**config.mk**
```make
export PLATFORM = ihp-sg13g2
export DESIGN_NAME = fifo_rd_ctrl_flat
export DESIGN_NICKNAME = d
export VERILOG_FILES = /design/src/rtl/fifo_rd_ctrl_if.sv /design/src/rtl/fifo_rd_ctrl.sv /design/src/flat_wrapper.sv
export SDC_FILE = /design/constraint.sdc
export NUM_CORES = 1
export LEC_CHECK = 0
export BUFFER_PORTS_ARGS = -buffer_cell sg13g2_buf_2
export CAP_MARGIN = 20
export CORE_AREA = 20 20 83 86
export DETAILED_ROUTE_END_ITERATION = 6
export DIE_AREA = 0 0 103 106
export GPL_TIMING_DRIVEN = 0
export MAX_ROUTING_LAYER = Metal4
export PLACE_DENSITY = 0.7
export SLEW_MARGIN = 20
export SYNTH_ARGS = -nofsm -noshare
export SYNTH_HDL_FRONTEND = slang
export SYNTH_SLANG_ARGS = --single-unit
```
**constraint.sdc**
```tcl
create_clock -name clk -period 1 [get_ports clk]
set_input_delay 0.05 -clock clk [delete_from_list [all_inputs] [get_ports clk]]
set_output_delay 0.05 -clock clk [all_outputs]
set_load 0.01 [all_outputs]
```
**src/rtl/fifo_rd_ctrl_if.sv**
```systemverilog
// FIFO read port plus downstream valid/ready stream for fifo_rd_ctrl.
// master is the controller side; slave is the FIFO/consumer side.
interface fifo_rd_ctrl_if #(
  parameter int unsigned DWIDTH = 8
) ();
  logic              fifo_empty;
  logic [DWIDTH-1:0] fifo_dout;
  logic              fifo_rd_en;
  logic              m_valid;
  logic              m_ready;
  logic [DWIDTH-1:0] m_data;

  modport master (
    input  fifo_empty, fifo_dout, m_ready,
    output fifo_rd_en, m_valid, m_data
  );

  modport slave (
    output fifo_empty, fifo_dout, m_ready,
    input  fifo_rd_en, m_valid, m_data
  );
endinterface

```
**src/rtl/fifo_rd_ctrl.sv**
```systemverilog
// Read-side controller for a 1-cycle-latency synchronous FIFO with a 2-entry skid buffer.
// Optional statistics counters are enabled by defining FIFO_RD_STATS_EN.
module fifo_rd_ctrl #(
  parameter int unsigned DWIDTH = 8
) (
  input  logic              clk,
  input  logic              rst,
  input  logic              en,
  fifo_rd_ctrl_if.master    bus,
`ifdef FIFO_RD_STATS_EN
  input  logic              stats_clr,
  output logic [15:0]       word_cnt,
  output logic [15:0]       stall_cnt,
`endif
  output logic [1:0]        occ
);

  typedef enum logic [1:0] {StEmpty, StOne, StTwo} state_e;

  state_e            state_q;
  logic              inflight_q;
  logic              valid_q;
  logic [1:0]        occ_q;
  logic [DWIDTH-1:0] head_q;
  logic [DWIDTH-1:0] tail_q;

  logic              pop;
  logic              capture;
  logic              rd_en;
  logic [2:0]        credit;

  assign pop     = valid_q & bus.m_ready;
  assign capture = inflight_q;

  // Words held or on their way may not exceed the two skid slots after this cycle's pop.
  always_comb begin
    credit = {1'b0, occ_q} + {2'b00, inflight_q};
    rd_en  = rst & en & ~bus.fifo_empty & (credit < (3'd2 + {2'b00, pop}));
  end

  always_ff @(posedge clk or negedge rst) begin
    if (!rst) begin
      state_q    <= StEmpty;
      inflight_q <= 1'b0;
      valid_q    <= 1'b0;
      occ_q      <= 2'd0;
      head_q     <= '0;
      tail_q     <= '0;
    end else begin
      inflight_q <= rd_en;
      unique case (state_q)
        StEmpty: begin
          if (capture) begin
            head_q  <= bus.fifo_dout;
            state_q <= StOne;
            valid_q <= 1'b1;
            occ_q   <= 2'd1;
          end
        end
        StOne: begin
          if (capture && !pop) begin
            tail_q  <= bus.fifo_dout;
            state_q <= StTwo;
            occ_q   <= 2'd2;
          end else if (!capture && pop) begin
            state_q <= StEmpty;
            valid_q <= 1'b0;
            occ_q   <= 2'd0;
          end else if (capture && pop) begin
            head_q  <= bus.fifo_dout;
          end
        end
        StTwo: begin
          // The credit rule keeps capture from coinciding with this state.
          if (pop) begin
            head_q  <= tail_q;
            state_q <= StOne;
            occ_q   <= 2'd1;
          end
        end
        default: begin
          state_q <= StEmpty;
          valid_q <= 1'b0;
          occ_q   <= 2'd0;
        end
      endcase
    end
  end

  assign bus.fifo_rd_en = rd_en;
  assign bus.m_valid    = valid_q;
  assign bus.m_data     = head_q;
  assign occ            = occ_q;

`ifdef FIFO_RD_STATS_EN
  logic [15:0] word_cnt_q;
  logic [15:0] stall_cnt_q;

  always_ff @(posedge clk or negedge rst) begin
    if (!rst) begin
      word_cnt_q  <= '0;
      stall_cnt_q <= '0;
    end else if (stats_clr) begin
      word_cnt_q  <= '0;
      stall_cnt_q <= '0;
    end else begin
      if (pop && (word_cnt_q != 16'hFFFF)) begin
        word_cnt_q <= word_cnt_q + 16'd1;
      end
      if (valid_q && !bus.m_ready && (stall_cnt_q != 16'hFFFF)) begin
        stall_cnt_q <= stall_cnt_q + 16'd1;
      end
    end
  end

  assign word_cnt  = word_cnt_q;
  assign stall_cnt = stall_cnt_q;
`endif

endmodule

```
**src/flat_wrapper.sv**
```systemverilog
// flat-port wrapper written by rule: the top's interface ports become plain ports
module fifo_rd_ctrl_flat 
#(
  parameter int unsigned DWIDTH = 8
)
  (clk, rst, en, occ, bus_fifo_empty, bus_fifo_dout, bus_m_ready, bus_fifo_rd_en, bus_m_valid, bus_m_data);
  fifo_rd_ctrl_if #(.DWIDTH(DWIDTH)) bus_i ();
  input  logic clk;
  input  logic rst;
  input  logic en;
  output logic [1:0] occ;
  input wire logic [$bits(bus_i.fifo_empty)-1:0] bus_fifo_empty;
  input wire logic [$bits(bus_i.fifo_dout)-1:0] bus_fifo_dout;
  input wire logic [$bits(bus_i.m_ready)-1:0] bus_m_ready;
  output wire logic [$bits(bus_i.fifo_rd_en)-1:0] bus_fifo_rd_en;
  output wire logic [$bits(bus_i.m_valid)-1:0] bus_m_valid;
  output wire logic [$bits(bus_i.m_data)-1:0] bus_m_data;
  assign bus_i.fifo_empty = bus_fifo_empty;
  assign bus_i.fifo_dout = bus_fifo_dout;
  assign bus_i.m_ready = bus_m_ready;
  assign bus_fifo_rd_en = bus_i.fifo_rd_en;
  assign bus_m_valid = bus_i.m_valid;
  assign bus_m_data = bus_i.m_data;
  fifo_rd_ctrl #(.DWIDTH(DWIDTH)) u_core (.clk(clk), .rst(rst), .en(en), .bus(bus_i), .occ(occ));
endmodule
```
==> results.sh, run 1 <==
export IMPL_drv_fanout=0
export IMPL_fin_cells=111
export IMPL_layout_drive_gt1_share_pct=39.6
export IMPL_min_period_ns=0.933
export IMPL_drt_first_pass_iters=2
export IMPL_p_sw_share_pct=20.2
export IMPL_ys_ff_latch=20
export IMPL_layout_commonest_cell="buf_2"
export IMPL_period_share_pct=93.3
export IMPL_multi_input_area_um2=637
export IMPL_vias=633
export IMPL_synth_simple_area_share_pct=7.56
export IMPL_cp_arrival_ns=1.01
export IMPL_core_area_um2=3770
export IMPL_setup_viol=0
export IMPL_postRouteWirelength_um=2990
export IMPL_vdd_ir_drop_max_mv=4.56
export IMPL_pre_cts_slack_ns=-0.141
export IMPL_die_w_um=103
export IMPL_clock_latency_ns=0.19
export IMPL_fmax_mhz=1070
export IMPL_initial_core_util_pct=43.9
export IMPL_cts_made_buffers=5
export IMPL_gr_total_overflow=0
export IMPL_finalHoldWorstSlack_ns=0.0548
export IMPL_rows=16
export IMPL_slew_violations=0
export IMPL_antenna_cells=0
export IMPL_dieHeight_um=106
export IMPL_metal2_length_um=1760
export IMPL_cp_end_kind="flip-flop"
export IMPL_wl_per_cell_um=26.9
export IMPL_clock_skew_ns=0.00433
export IMPL_clk_pin_slew_ns=0.06
export IMPL_switchingPower_w=0.000505
export IMPL_syn_nets=81
export IMPL_grt_max_degree=9
export IMPL_hold_violations=0
export IMPL_mostFrequentLayoutCells="30 x buf_2, 24 x mux2_1, 17 x dfrbpq_1, 9 x buf_1, 5 x nand2b_1"
export IMPL_synthXorXnorAreaFrac_pct=0.876
export IMPL_dieArea_um2=10900
export IMPL_grt_pass1_wl_um=4540
export IMPL_drc=0
export IMPL_syn_cell_area_um2=1660
export IMPL_grt_use_total_pct=5.71
export IMPL_p_comb_share_pct=23.8
export IMPL_postSynthAreaPerCell_um2=24.4
export IMPL_regArea_um2=985
export IMPL_grt_pass1_vias=719
export IMPL_crit_path_start_kind="flip-flop"
export IMPL_nWellTaps=0
export IMPL_nFillCells=208
export IMPL_cts_tree="built"
export IMPL_crit_fanout=8
export IMPL_place_gp_congestion=0.607
export IMPL_status="completed"
export IMPL_syn2layout_area_growth_pct=25.3
export IMPL_synth_mux_area_share_pct=26.3
export IMPL_drtIter0Drc=17
export IMPL_wl_metal3_um=1220
export IMPL_clockRootBuffer="buf_2"
export IMPL_worstMarginPinSlew_ns=0.230
export IMPL_place_hpwl_um=2190
export IMPL_clock_sinks=20
export IMPL_pwr_share_clk_pct=10.2
export IMPL_synth_cell_types=17
export IMPL_drv_cap=0
export IMPL_nNetsFinal=126
export IMPL_leakagePower_nw=119
export IMPL_p_int_w=0.00200
export IMPL_powerDensity_nw_per_um2=1210
export IMPL_dpl_cell_count=98
export IMPL_hold_path_class="in2reg"
export IMPL_rsz0062_at_grt="true"
export IMPL_ioPinCount=25
export IMPL_postRouteAntennaNets=0
export IMPL_grt_antenna_before_repair=0
export IMPL_io_buffers=24
export IMPL_cts_buffer_depth=2
export IMPL_layout_setup_ws_ns=0.0675
export IMPL_slew_headroom_pct=90.8
export IMPL_viasPerCell=5.70
export IMPL_critPathRequiredTime_ns=1.07
export IMPL_seq_power_share_pct=66.0
export IMPL_wl_metal4_um=15
export IMPL_synth_compound_area_share_pct=3.72
export IMPL_yosysSeqAreaShare_pct=59.1
export IMPL_yosysWarningCount=1
export IMPL_netlist_instances=68
export IMPL_critical_path_class="reg2reg"
export IMPL_synth_comb_area_leader="multiplexers"
export IMPL_h_tree_depth=2
==> worst max-delay path: stages (launching register included) <==
cell and delay, ns:
dfrbpq_2 0.21, nand2_2 0.05, buf_4 0.09, buf_2 0.08, nor2_1 0.05, a21oi_2 0.08
buf_8 0.11, mux2_1 0.16
==> area by class of cell <==
type                    instances  share of cell area [%]
clock buffers                   5                    2.19
plain buffers                   2                    1.40
multi-input cells              44                    30.7
repair buffers                 38                    17.7
inverters                       2                   0.524
flip-flops and latches         20                    47.5
==> worst paths after layout <==
kind,from,end,slack (ns),depth (start not counted)
setup / recovery,u_core.bus.m_valid,u_core.bus.m_data[0],0.07,7
hold / removal,bus_fifo_dout[1],u_core.tail_q[1],0.05,2
setup reg to reg,u_core.bus.m_valid,u_core.bus.m_data[0],0.07,7
hold reg to reg,u_core.bus.m_data[1],u_core.bus.m_data[1],0.32,1
max in group asynchronous,rst,u_core.tail_q[5],0.55,3
min in group asynchronous,rst,u_core.tail_q[4],0.15,2
==> cell families (layout without fill, tap and decap cells) <==
kind of cell	Yosys count	after routing
buffers and inverters	4	47
AOI/OAI and AO/OA	6	6
DFF	20	20
and+or+nand+nor	13	13
xor gates and xnor gates	1	1
muxes	24	24
==> registers in the layout, indices dropped and copies added (netlist names) <==
| register | count |
|---|---|
| u_core.state_q | 2 |
| u_core.capture | 1 |
| u_core.bus.m_data | 8 |
| u_core.tail_q | 8 |
| u_core.bus.m_valid | 1 |
==> layer usage <==
metal	up-vias	part of all wire, %	global-route usage, %
Metal4	0	0.50	0
Metal2	286	59	11.0
Metal3	6	41	5.99
Metal5	-	0	-
Metal1	341	-	-
==> metrics by stage <==
stage          area [µm²]  setup TNS (ns)  util (%)  total power [W]
2_1_floorplan        1660               0         -          0.00196
3_3_place_gp         1870               0      49.7          0.00219
3_5_place_dp         1920           -1.17      50.8          0.00222
4_1_cts              2040               0      54.1          0.00251
5_1_grt              2080         -0.0382      55.0          0.00263
6_report             2080               0      55.0          0.00251
==> power groups by stage <==
stage,combinational (W),clock [W],sequential (W)
floorplan,0.000277,0,0.00168
global placement,0.000530,0,0.00166
detailed placement,0.000548,0,0.00167
CTS,0.000585,0.000263,0.00166
global route,0.000653,0.000293,0.00168
finish,0.000597,0.000256,0.00165
==> synth_stat cells <==
master	count	area (µm²)
a21oi_1	1	9.07
a21oi_2	1	14.5
a22oi_1	1	10.8
buf_4	2	29.0
dfrbpq_1	20	980
inv_1	2	10.9
mux2_1	24	435
nand2_1	1	7.26
nand2_2	2	21.8
nand2b_1	5	45.4
nand3_1	1	9.07
nand4_1	1	10.9
nor2_1	1	7.26
nor2b_2	1	12.7
o21ai_1	3	27.2
or2_2	1	10.9
xor2_1	1	14.5
==> repair_timing <==
item / CTS / global route
resized for setup: 5 / 4
setup buffers: 6 / 2
setup endpoints to repair: 17 / 13
pin swaps: 1 / 1
hold buffers: 0 / 0
No activity file was read; power rests on OpenSTA's default activity.
==> run 2, diff against run 1 <==
--- a/config.mk
+++ b/config.mk
@@ -5,14 +5,18 @@
 export SDC_FILE = /design/constraint.sdc
 export NUM_CORES = 1
 export LEC_CHECK = 0
+export ABC_AREA = 1
 export BUFFER_PORTS_ARGS = -buffer_cell sg13g2_buf_2
 export CAP_MARGIN = 20
-export CORE_AREA = 20 20 83 86
+export CELL_PAD_IN_SITES_DETAIL_PLACEMENT = 0
+export CELL_PAD_IN_SITES_GLOBAL_PLACEMENT = 2
+export CORE_ASPECT_RATIO = 0.9
+export CORE_MARGIN = 20
+export CORE_UTILIZATION = 33
 export DETAILED_ROUTE_END_ITERATION = 6
-export DIE_AREA = 0 0 103 106
 export GPL_TIMING_DRIVEN = 0
 export MAX_ROUTING_LAYER = Metal4
-export PLACE_DENSITY = 0.7
+export PLACE_DENSITY = 0.83
 export SLEW_MARGIN = 20
 export SYNTH_ARGS = -nofsm -noshare
 export SYNTH_HDL_FRONTEND = slang
==> run 2 against run 1 <==
Against the previous run:
- clock skew barely moved
- via count is 34% higher
- sequential share of layout area is 3.0 points lower
- combinational power up 26%
- utilization fell by 10 points
- cell count grew 50%
- synthesized cell count increased by 85%
- critical path type unchanged
- synthesized area is 8.7% higher
- flip-flop and latch count stayed put
- sequential power about the same
==> results.sh, run 2 <==
export IMPL_rsz0062_at_grt="false"
export IMPL_period_share_pct=90.0
export IMPL_mostFrequentLayoutCells="47 x nand2_1, 30 x buf_2, 22 x o21ai_1, 17 x dfrbpq_1, 14 x inv_1"
export IMPL_critical_path_class="reg2reg"
export IMPL_drt_first_pass_iters=4
export IMPL_syn_nets=139
export IMPL_layout_setup_ws_ns=0.0999
export IMPL_wl_metal4_um=30
export IMPL_wl_per_cell_um=20.1
export IMPL_layout_drive_gt1_share_pct=31.3
export IMPL_antenna_cells=0
export IMPL_fin_cells=166
export IMPL_nNetsFinal=181
export IMPL_grt_use_total_pct=5.28
export IMPL_crit_path_start_kind="flip-flop"
export IMPL_core_area_um2=4970
export IMPL_pre_cts_slack_ns=-0.135
export IMPL_postRouteAntennaNets=0
export IMPL_routed_top_layer="Metal4"
export IMPL_hold_violations=0
export IMPL_clockRootBuffer="buf_4"
export IMPL_finalHoldWorstSlack_ns=0.0451
export IMPL_fmax_mhz=1110
export IMPL_dieArea_um2=13000
export IMPL_critPathRequiredTime_ns=1.06
export IMPL_cts_tree="built"
export IMPL_wl_metal3_um=1590
export IMPL_clock_skew_ns=0.00440
export IMPL_min_period_ns=0.900
export IMPL_viasPerCell=5.10
export IMPL_cp_arrival_ns=0.96
export IMPL_dpl_cell_count=157
export IMPL_grt_max_degree=9
export IMPL_status="completed"
export IMPL_nWellTaps=0
export IMPL_postSynthAreaPerCell_um2=14.3
export IMPL_clock_latency_ns=0.19
export IMPL_grt_pass1_vias=874
export IMPL_powerDensity_nw_per_um2=1250
export IMPL_initial_core_util_pct=36.2
export IMPL_postRouteWirelength_um=3330
export IMPL_metal2_length_um=1710
export IMPL_leakagePower_nw=179
export IMPL_yosysTopAreaCellShare_pct=54.4
export IMPL_ys_ff_latch=20
export IMPL_vdd_ir_drop_max_mv=4.27
export IMPL_io_buffers=24
export IMPL_slew_violations=0
export IMPL_netlist_top_cells_area="dfrbpq_1 54%, nand2_1 19%, o21ai_1 11%"
export IMPL_grt_pass1_wl_um=5220
export IMPL_worstMarginPinSlew_ns=0.237
export IMPL_cp_end_kind="flip-flop"
export IMPL_power_w=0.00276
export IMPL_crit_fanout=8
export IMPL_synth_cell_types=13
export IMPL_vias=847
export IMPL_clock_sinks=20
export IMPL_cts_made_buffers=5
export IMPL_h_tree_depth=2
export IMPL_ioPinCount=25
export IMPL_drv_cap=0
export IMPL_layout_commonest_cell="nand2_1"
export IMPL_drtIter0Drc=36
export IMPL_syn_cell_area_um2=1800
export IMPL_drv_fanout=0
export IMPL_synthFlopType="dfrbpq_1"
export IMPL_grt_antenna_before_repair=0
export IMPL_cts_buffer_depth=2
export IMPL_yosysSeqAreaShare_pct=54.4
export IMPL_cts_hold_buf=0
export IMPL_dieHeight_um=110
export IMPL_rows=17
export IMPL_drc=0
export IMPL_slew_headroom_pct=90.6
export IMPL_synth_most_common_cell="nand2_1"
export IMPL_place_hpwl_um=2640
export IMPL_clk_pin_slew_ns=0.04
export IMPL_hold_path_class="in2reg"
export IMPL_yosysWarningCount=1
export IMPL_synth_top_cell_by_area="dfrbpq_1"
export IMPL_setup_viol=0
export IMPL_synthTopCellsByCount="48 x nand2_1, 22 x o21ai_1, 20 x dfrbpq_1"
export IMPL_gr_total_overflow=0
export IMPL_die_w_um=118
export IMPL_syn2layout_area_growth_pct=23.1
export IMPL_netlist_instances=126
export IMPL_place_gp_congestion=0.594
-- run 2: changes by cell type in the layout (fill, tap and decap cells not counted), moves of 2 or more --
cell	before	now
nand2_2	2	4
nor2_1	1	8
buf_1	9	4
nand2b_1	5	0
o21ai_1	3	22
nor2_2	0	3
mux2_1	24	0
inv_1	2	14
inv_2	0	3
nand2_1	1	47
buf_4	4	7
-- run 2: where the power goes --
| part | internal (W) | switching (W) | total (W) |
|---|---|---|---|
| logic | 0.000335 | 0.000415 | 0.000750 |
| registers | 0.00154 | 0.000117 | 0.00166 |
| clock network | 0.000184 | 0.000169 | 0.000353 |
-- run 2: cells by family (layout without fill, tap and decap cells) --
logic type	after synthesis	count (layout)	synth area share, %
and+or+nand+nor	63	63	26.7
AOI/OAI and AO/OA	23	23	11.7
DFF	20	20	54.4
buffers and inverters	20	60	7.16
-- run 2: layout make-up --
type | instances | area, µm²
Buffer | 2 | 23.6
Clock buffer | 5 | 72.6
Fill cell | 328 | 2750
Inverter | 18 | 109
Multi-Input combinational cell | 86 | 695
Sequential cell | 20 | 985
Timing Repair Buffer | 35 | 330
-- run 2: final timing paths --
| path | start | to | slack, ns | cells past startpoint |
|---|---|---|---|---|
| setup / recovery | u_core.state_q[1] | u_core.tail_q[6] | 0.1 | 6 |
| hold / removal | bus_fifo_dout[3] | u_core.tail_q[3] | 0.05 | 3 |
| setup reg to reg | u_core.state_q[1] | u_core.tail_q[6] | 0.1 | 6 |
| hold reg to reg | u_core.tail_q[3] | u_core.tail_q[3] | 0.29 | 2 |
| max in group asynchronous | rst | u_core.bus.m_data[3] | 0.53 | 3 |
| min in group asynchronous | rst | u_core.tail_q[5] | 0.16 | 2 |
-- run 2: timing repair --
action | in CTS | in global routing
setup buffers | 1 | 3
setup endpoints to repair | 15 | 17
endpoints found under the hold margin | 0 | 0
resized for setup | 3 | 11
pin swaps | 1 | 4
-- run 2: worst max-delay path: stages (launching register included) --
cell,delay [ns]
dfrbpq_1,0.20
buf_8,0.09
nor2_1,0.10
nand2_2,0.08
buf_4,0.09
buf_2,0.12
o21ai_1,0.10
-- run 2: stage by stage --
step / util (%) / cell area, µm² / setup TNS, ns
after global placement: 40.6 / 2020 / 0
after floorplan: - / 1800 / 0
after CTS: 43.4 / 2160 / 0
after global routing: 44.6 / 2220 / 0
final: 44.6 / 2220 / 0
after detailed placement: 41.7 / 2070 / -1.30
-- run 2: routing by layer --
metal | up-vias | global-route usage, %
Metal5 | - | -
Metal4 | 0 | 0
Metal3 | 6 | 6.64
Metal2 | 356 | 8.76
Metal1 | 485 | -
==> run 3, diff against run 2 <==
--- a/config.mk
+++ b/config.mk
@@ -12,11 +12,11 @@
 export CELL_PAD_IN_SITES_GLOBAL_PLACEMENT = 2
 export CORE_ASPECT_RATIO = 0.9
 export CORE_MARGIN = 20
-export CORE_UTILIZATION = 33
+export CORE_UTILIZATION = 30
 export DETAILED_ROUTE_END_ITERATION = 6
 export GPL_TIMING_DRIVEN = 0
 export MAX_ROUTING_LAYER = Metal4
-export PLACE_DENSITY = 0.83
+export PLACE_DENSITY = 0.8
 export SLEW_MARGIN = 20
 export SYNTH_ARGS = -nofsm -noshare
 export SYNTH_HDL_FRONTEND = slang
==> constraint.sdc (replaced) <==
create_clock -name clk -period 0.8 [get_ports clk]
set_input_delay 0.04 -clock clk [delete_from_list [all_inputs] [get_ports clk]]
set_output_delay 0.04 -clock clk [all_outputs]
set_load 0.01 [all_outputs]
==> run 3 against run 2 <==
Against the previous run:
- highest routed layer unchanged
- the run now ends with setup timing unresolved
- register-to-register slack got worse by 0.20 ns
- sequential power rose by 27%
- flip-flop and latch count stayed put
- global-route usage rose by 0.30 points
==> results.sh, run 3 (synthesized netlist as in run 2, its figures left out) <==
export IMPL_slew_headroom_pct=90.0
export IMPL_drv_cap=0
export IMPL_slowest_stage="dfrbpq_2"
export IMPL_postRouteAntennaNets=0
export IMPL_final_util_pct=47.0
export IMPL_crit_fanout=8
export IMPL_seq_power_share_pct=53.2
export IMPL_min_period_ns=0.903
export IMPL_drc=0
export IMPL_vdd_ir_drop_max_mv=16.1
export IMPL_gr_total_overflow=0
export IMPL_nNetsFinal=205
export IMPL_setup_viol=17
export IMPL_wl_per_cell_um=21.4
export IMPL_clock_skew_ns=0.00846
export IMPL_worstMarginPinSlew_ns=0.252
export IMPL_mostFrequentLayoutCells="34 x nand2_1, 29 x buf_2, 25 x buf_1, 22 x o21ai_1, 17 x nand2_2"
export IMPL_io_buffers=24
export IMPL_grt_pass1_vias=905
export IMPL_p_int_w=0.00287
export IMPL_initial_core_util_pct=32.6
export IMPL_drt_first_pass_iters=3
export IMPL_dieArea_um2=13800
export IMPL_cp_top_family="buffers and inverters"
export IMPL_clockRootBuffer="buf_4"
export IMPL_core_area_um2=5520
export IMPL_grt_pass1_wl_um=5760
export IMPL_rsz0062_at_grt="true"
export IMPL_vias=972
export IMPL_p_comb_share_pct=34.2
export IMPL_nWellTaps=0
export IMPL_cts_made_buffers=5
export IMPL_status="complete, but fails checks"
export IMPL_critPathRequiredTime_ns=0.87
export IMPL_crit_chain="buf_8, buf_1, buf_1, o21ai_1, nand2_2, buf_8, nand2_2, nand2_1"
export IMPL_clk_pin_slew_ns=0.05
export IMPL_rows=18
export IMPL_grt_use_total_pct=5.58
export IMPL_grt_max_degree=9
export IMPL_hold_path_class="in2reg"
export IMPL_drv_fanout=0
export IMPL_cp_end_kind="flip-flop"
export IMPL_dieHeight_um=113
export IMPL_wl_metal4_um=87
export IMPL_place_gp_congestion=0.593
export IMPL_die_w_um=122
export IMPL_crit_path_start_kind="flip-flop"
export IMPL_drtIter0Drc=46
export IMPL_crit_buf_inv=4
export IMPL_leakagePower_nw=196
export IMPL_viasPerCell=5.06
export IMPL_cts_buffer_depth=2
export IMPL_fmax_mhz=1110
export IMPL_powerDensity_nw_per_um2=1520
export IMPL_layout_drive_gt1_share_pct=38.0
export IMPL_cts_tree="built"
export IMPL_cpPeakStageDelay_ns=0.20
export IMPL_clock_sinks=20
export IMPL_layout_setup_ws_ns=-0.103
export IMPL_syn2layout_area_growth_pct=44.2
export IMPL_dpl_cell_count=157
export IMPL_place_hpwl_um=2690
export IMPL_critical_path_class="reg2reg"
export IMPL_failed_checks="setup timing"
export IMPL_metal2_length_um=2390
export IMPL_hold_violations=0
export IMPL_fin_cells=192
export IMPL_pwr_share_clk_pct=12.6
export IMPL_postRouteWirelength_um=4110
export IMPL_wl_metal3_um=1630
export IMPL_routed_top_layer="Metal4"
export IMPL_ioPinCount=25
export IMPL_grt_antenna_before_repair=0
export IMPL_clock_latency_ns=0.20
export IMPL_switchingPower_w=0.00108
export IMPL_h_tree_depth=2
export IMPL_layout_commonest_cell="nand2_1"
export IMPL_cp_arrival_ns=0.98
export IMPL_slew_violations=0
export IMPL_period_share_pct=113
export IMPL_p_sw_share_pct=27.4
export IMPL_antenna_cells=0
-- run 3: final timing paths --
check                                      from                   end  slack (ns)  cells after the start
hold / removal                 bus_fifo_dout[3]      u_core.tail_q[3]        0.02                      3
min in group asynchronous                   rst      u_core.tail_q[7]        0.14                      2
hold reg to reg            u_core.bus.m_data[3]  u_core.bus.m_data[3]        0.29                      2
setup / recovery              u_core.state_q[1]  u_core.bus.m_data[0]       -0.10                      8
setup reg to reg              u_core.state_q[1]  u_core.bus.m_data[0]       -0.10                      8
max in group asynchronous                   rst  u_core.bus.m_data[5]        0.34                      3
-- run 3: metal layers --
layer   global-route usage [%]  vias to the layer above
Metal5                       -                        -
Metal1                       -                      538
Metal2                    10.7                      413
Metal4                       0                        0
Metal3                    5.98                       21
-- run 3: area by class of cell --
cell class / count / area (µm²)
Fill cell: 341 / 2920
Sequential cell: 20 / 987
Buffer: 2 / 32.7
Timing Repair Buffer: 59 / 622
Multi-Input combinational cell: 86 / 749
Clock buffer: 7 / 87.1
Inverter: 18 / 116
-- run 3: tightest hold or removal path, delay by kind of cell --
| kind | cells | cell delay (ns) |
|---|---|---|
| AO/OA/AOI/OAI | 1 | 0.05 |
| buffers and inverters | 2 | 0.09 |
-- run 3: per-stage QoR --
stage               worst slack, ns  area [µm²]  TNS (ns)  power [W]  hold WS, ns
finish                       -0.103        2590     -1.08    0.00395       0.0224
global route                 -0.133        2590     -1.72    0.00416       0.0189
CTS                         -0.0663        2360    -0.616    0.00367       0.0206
detailed placement           -0.329        2070     -4.66    0.00300        0.226
global placement            -0.0887        2020     -1.37    0.00296        0.226
floorplan                    0.0191        1800         0    0.00262        0.137
-- run 3: power by group through the flow --
stage	clock, W	combinational (W)	sequential (W)
global placement	0	0.000859	0.00210
floorplan	0	0.000488	0.00213
finish	0.000496	0.00135	0.00210
detailed placement	0	0.000899	0.00210
CTS	0.000502	0.00108	0.00208
global route	0.000545	0.00148	0.00214
-- run 3: what timing repair did --
action	CTS	global route
pin swaps	13	18
setup buffers	13	15
cloned	0	0
gates resized for setup	20	19
endpoints found under the setup margin	19	18
hold buffers	0	0
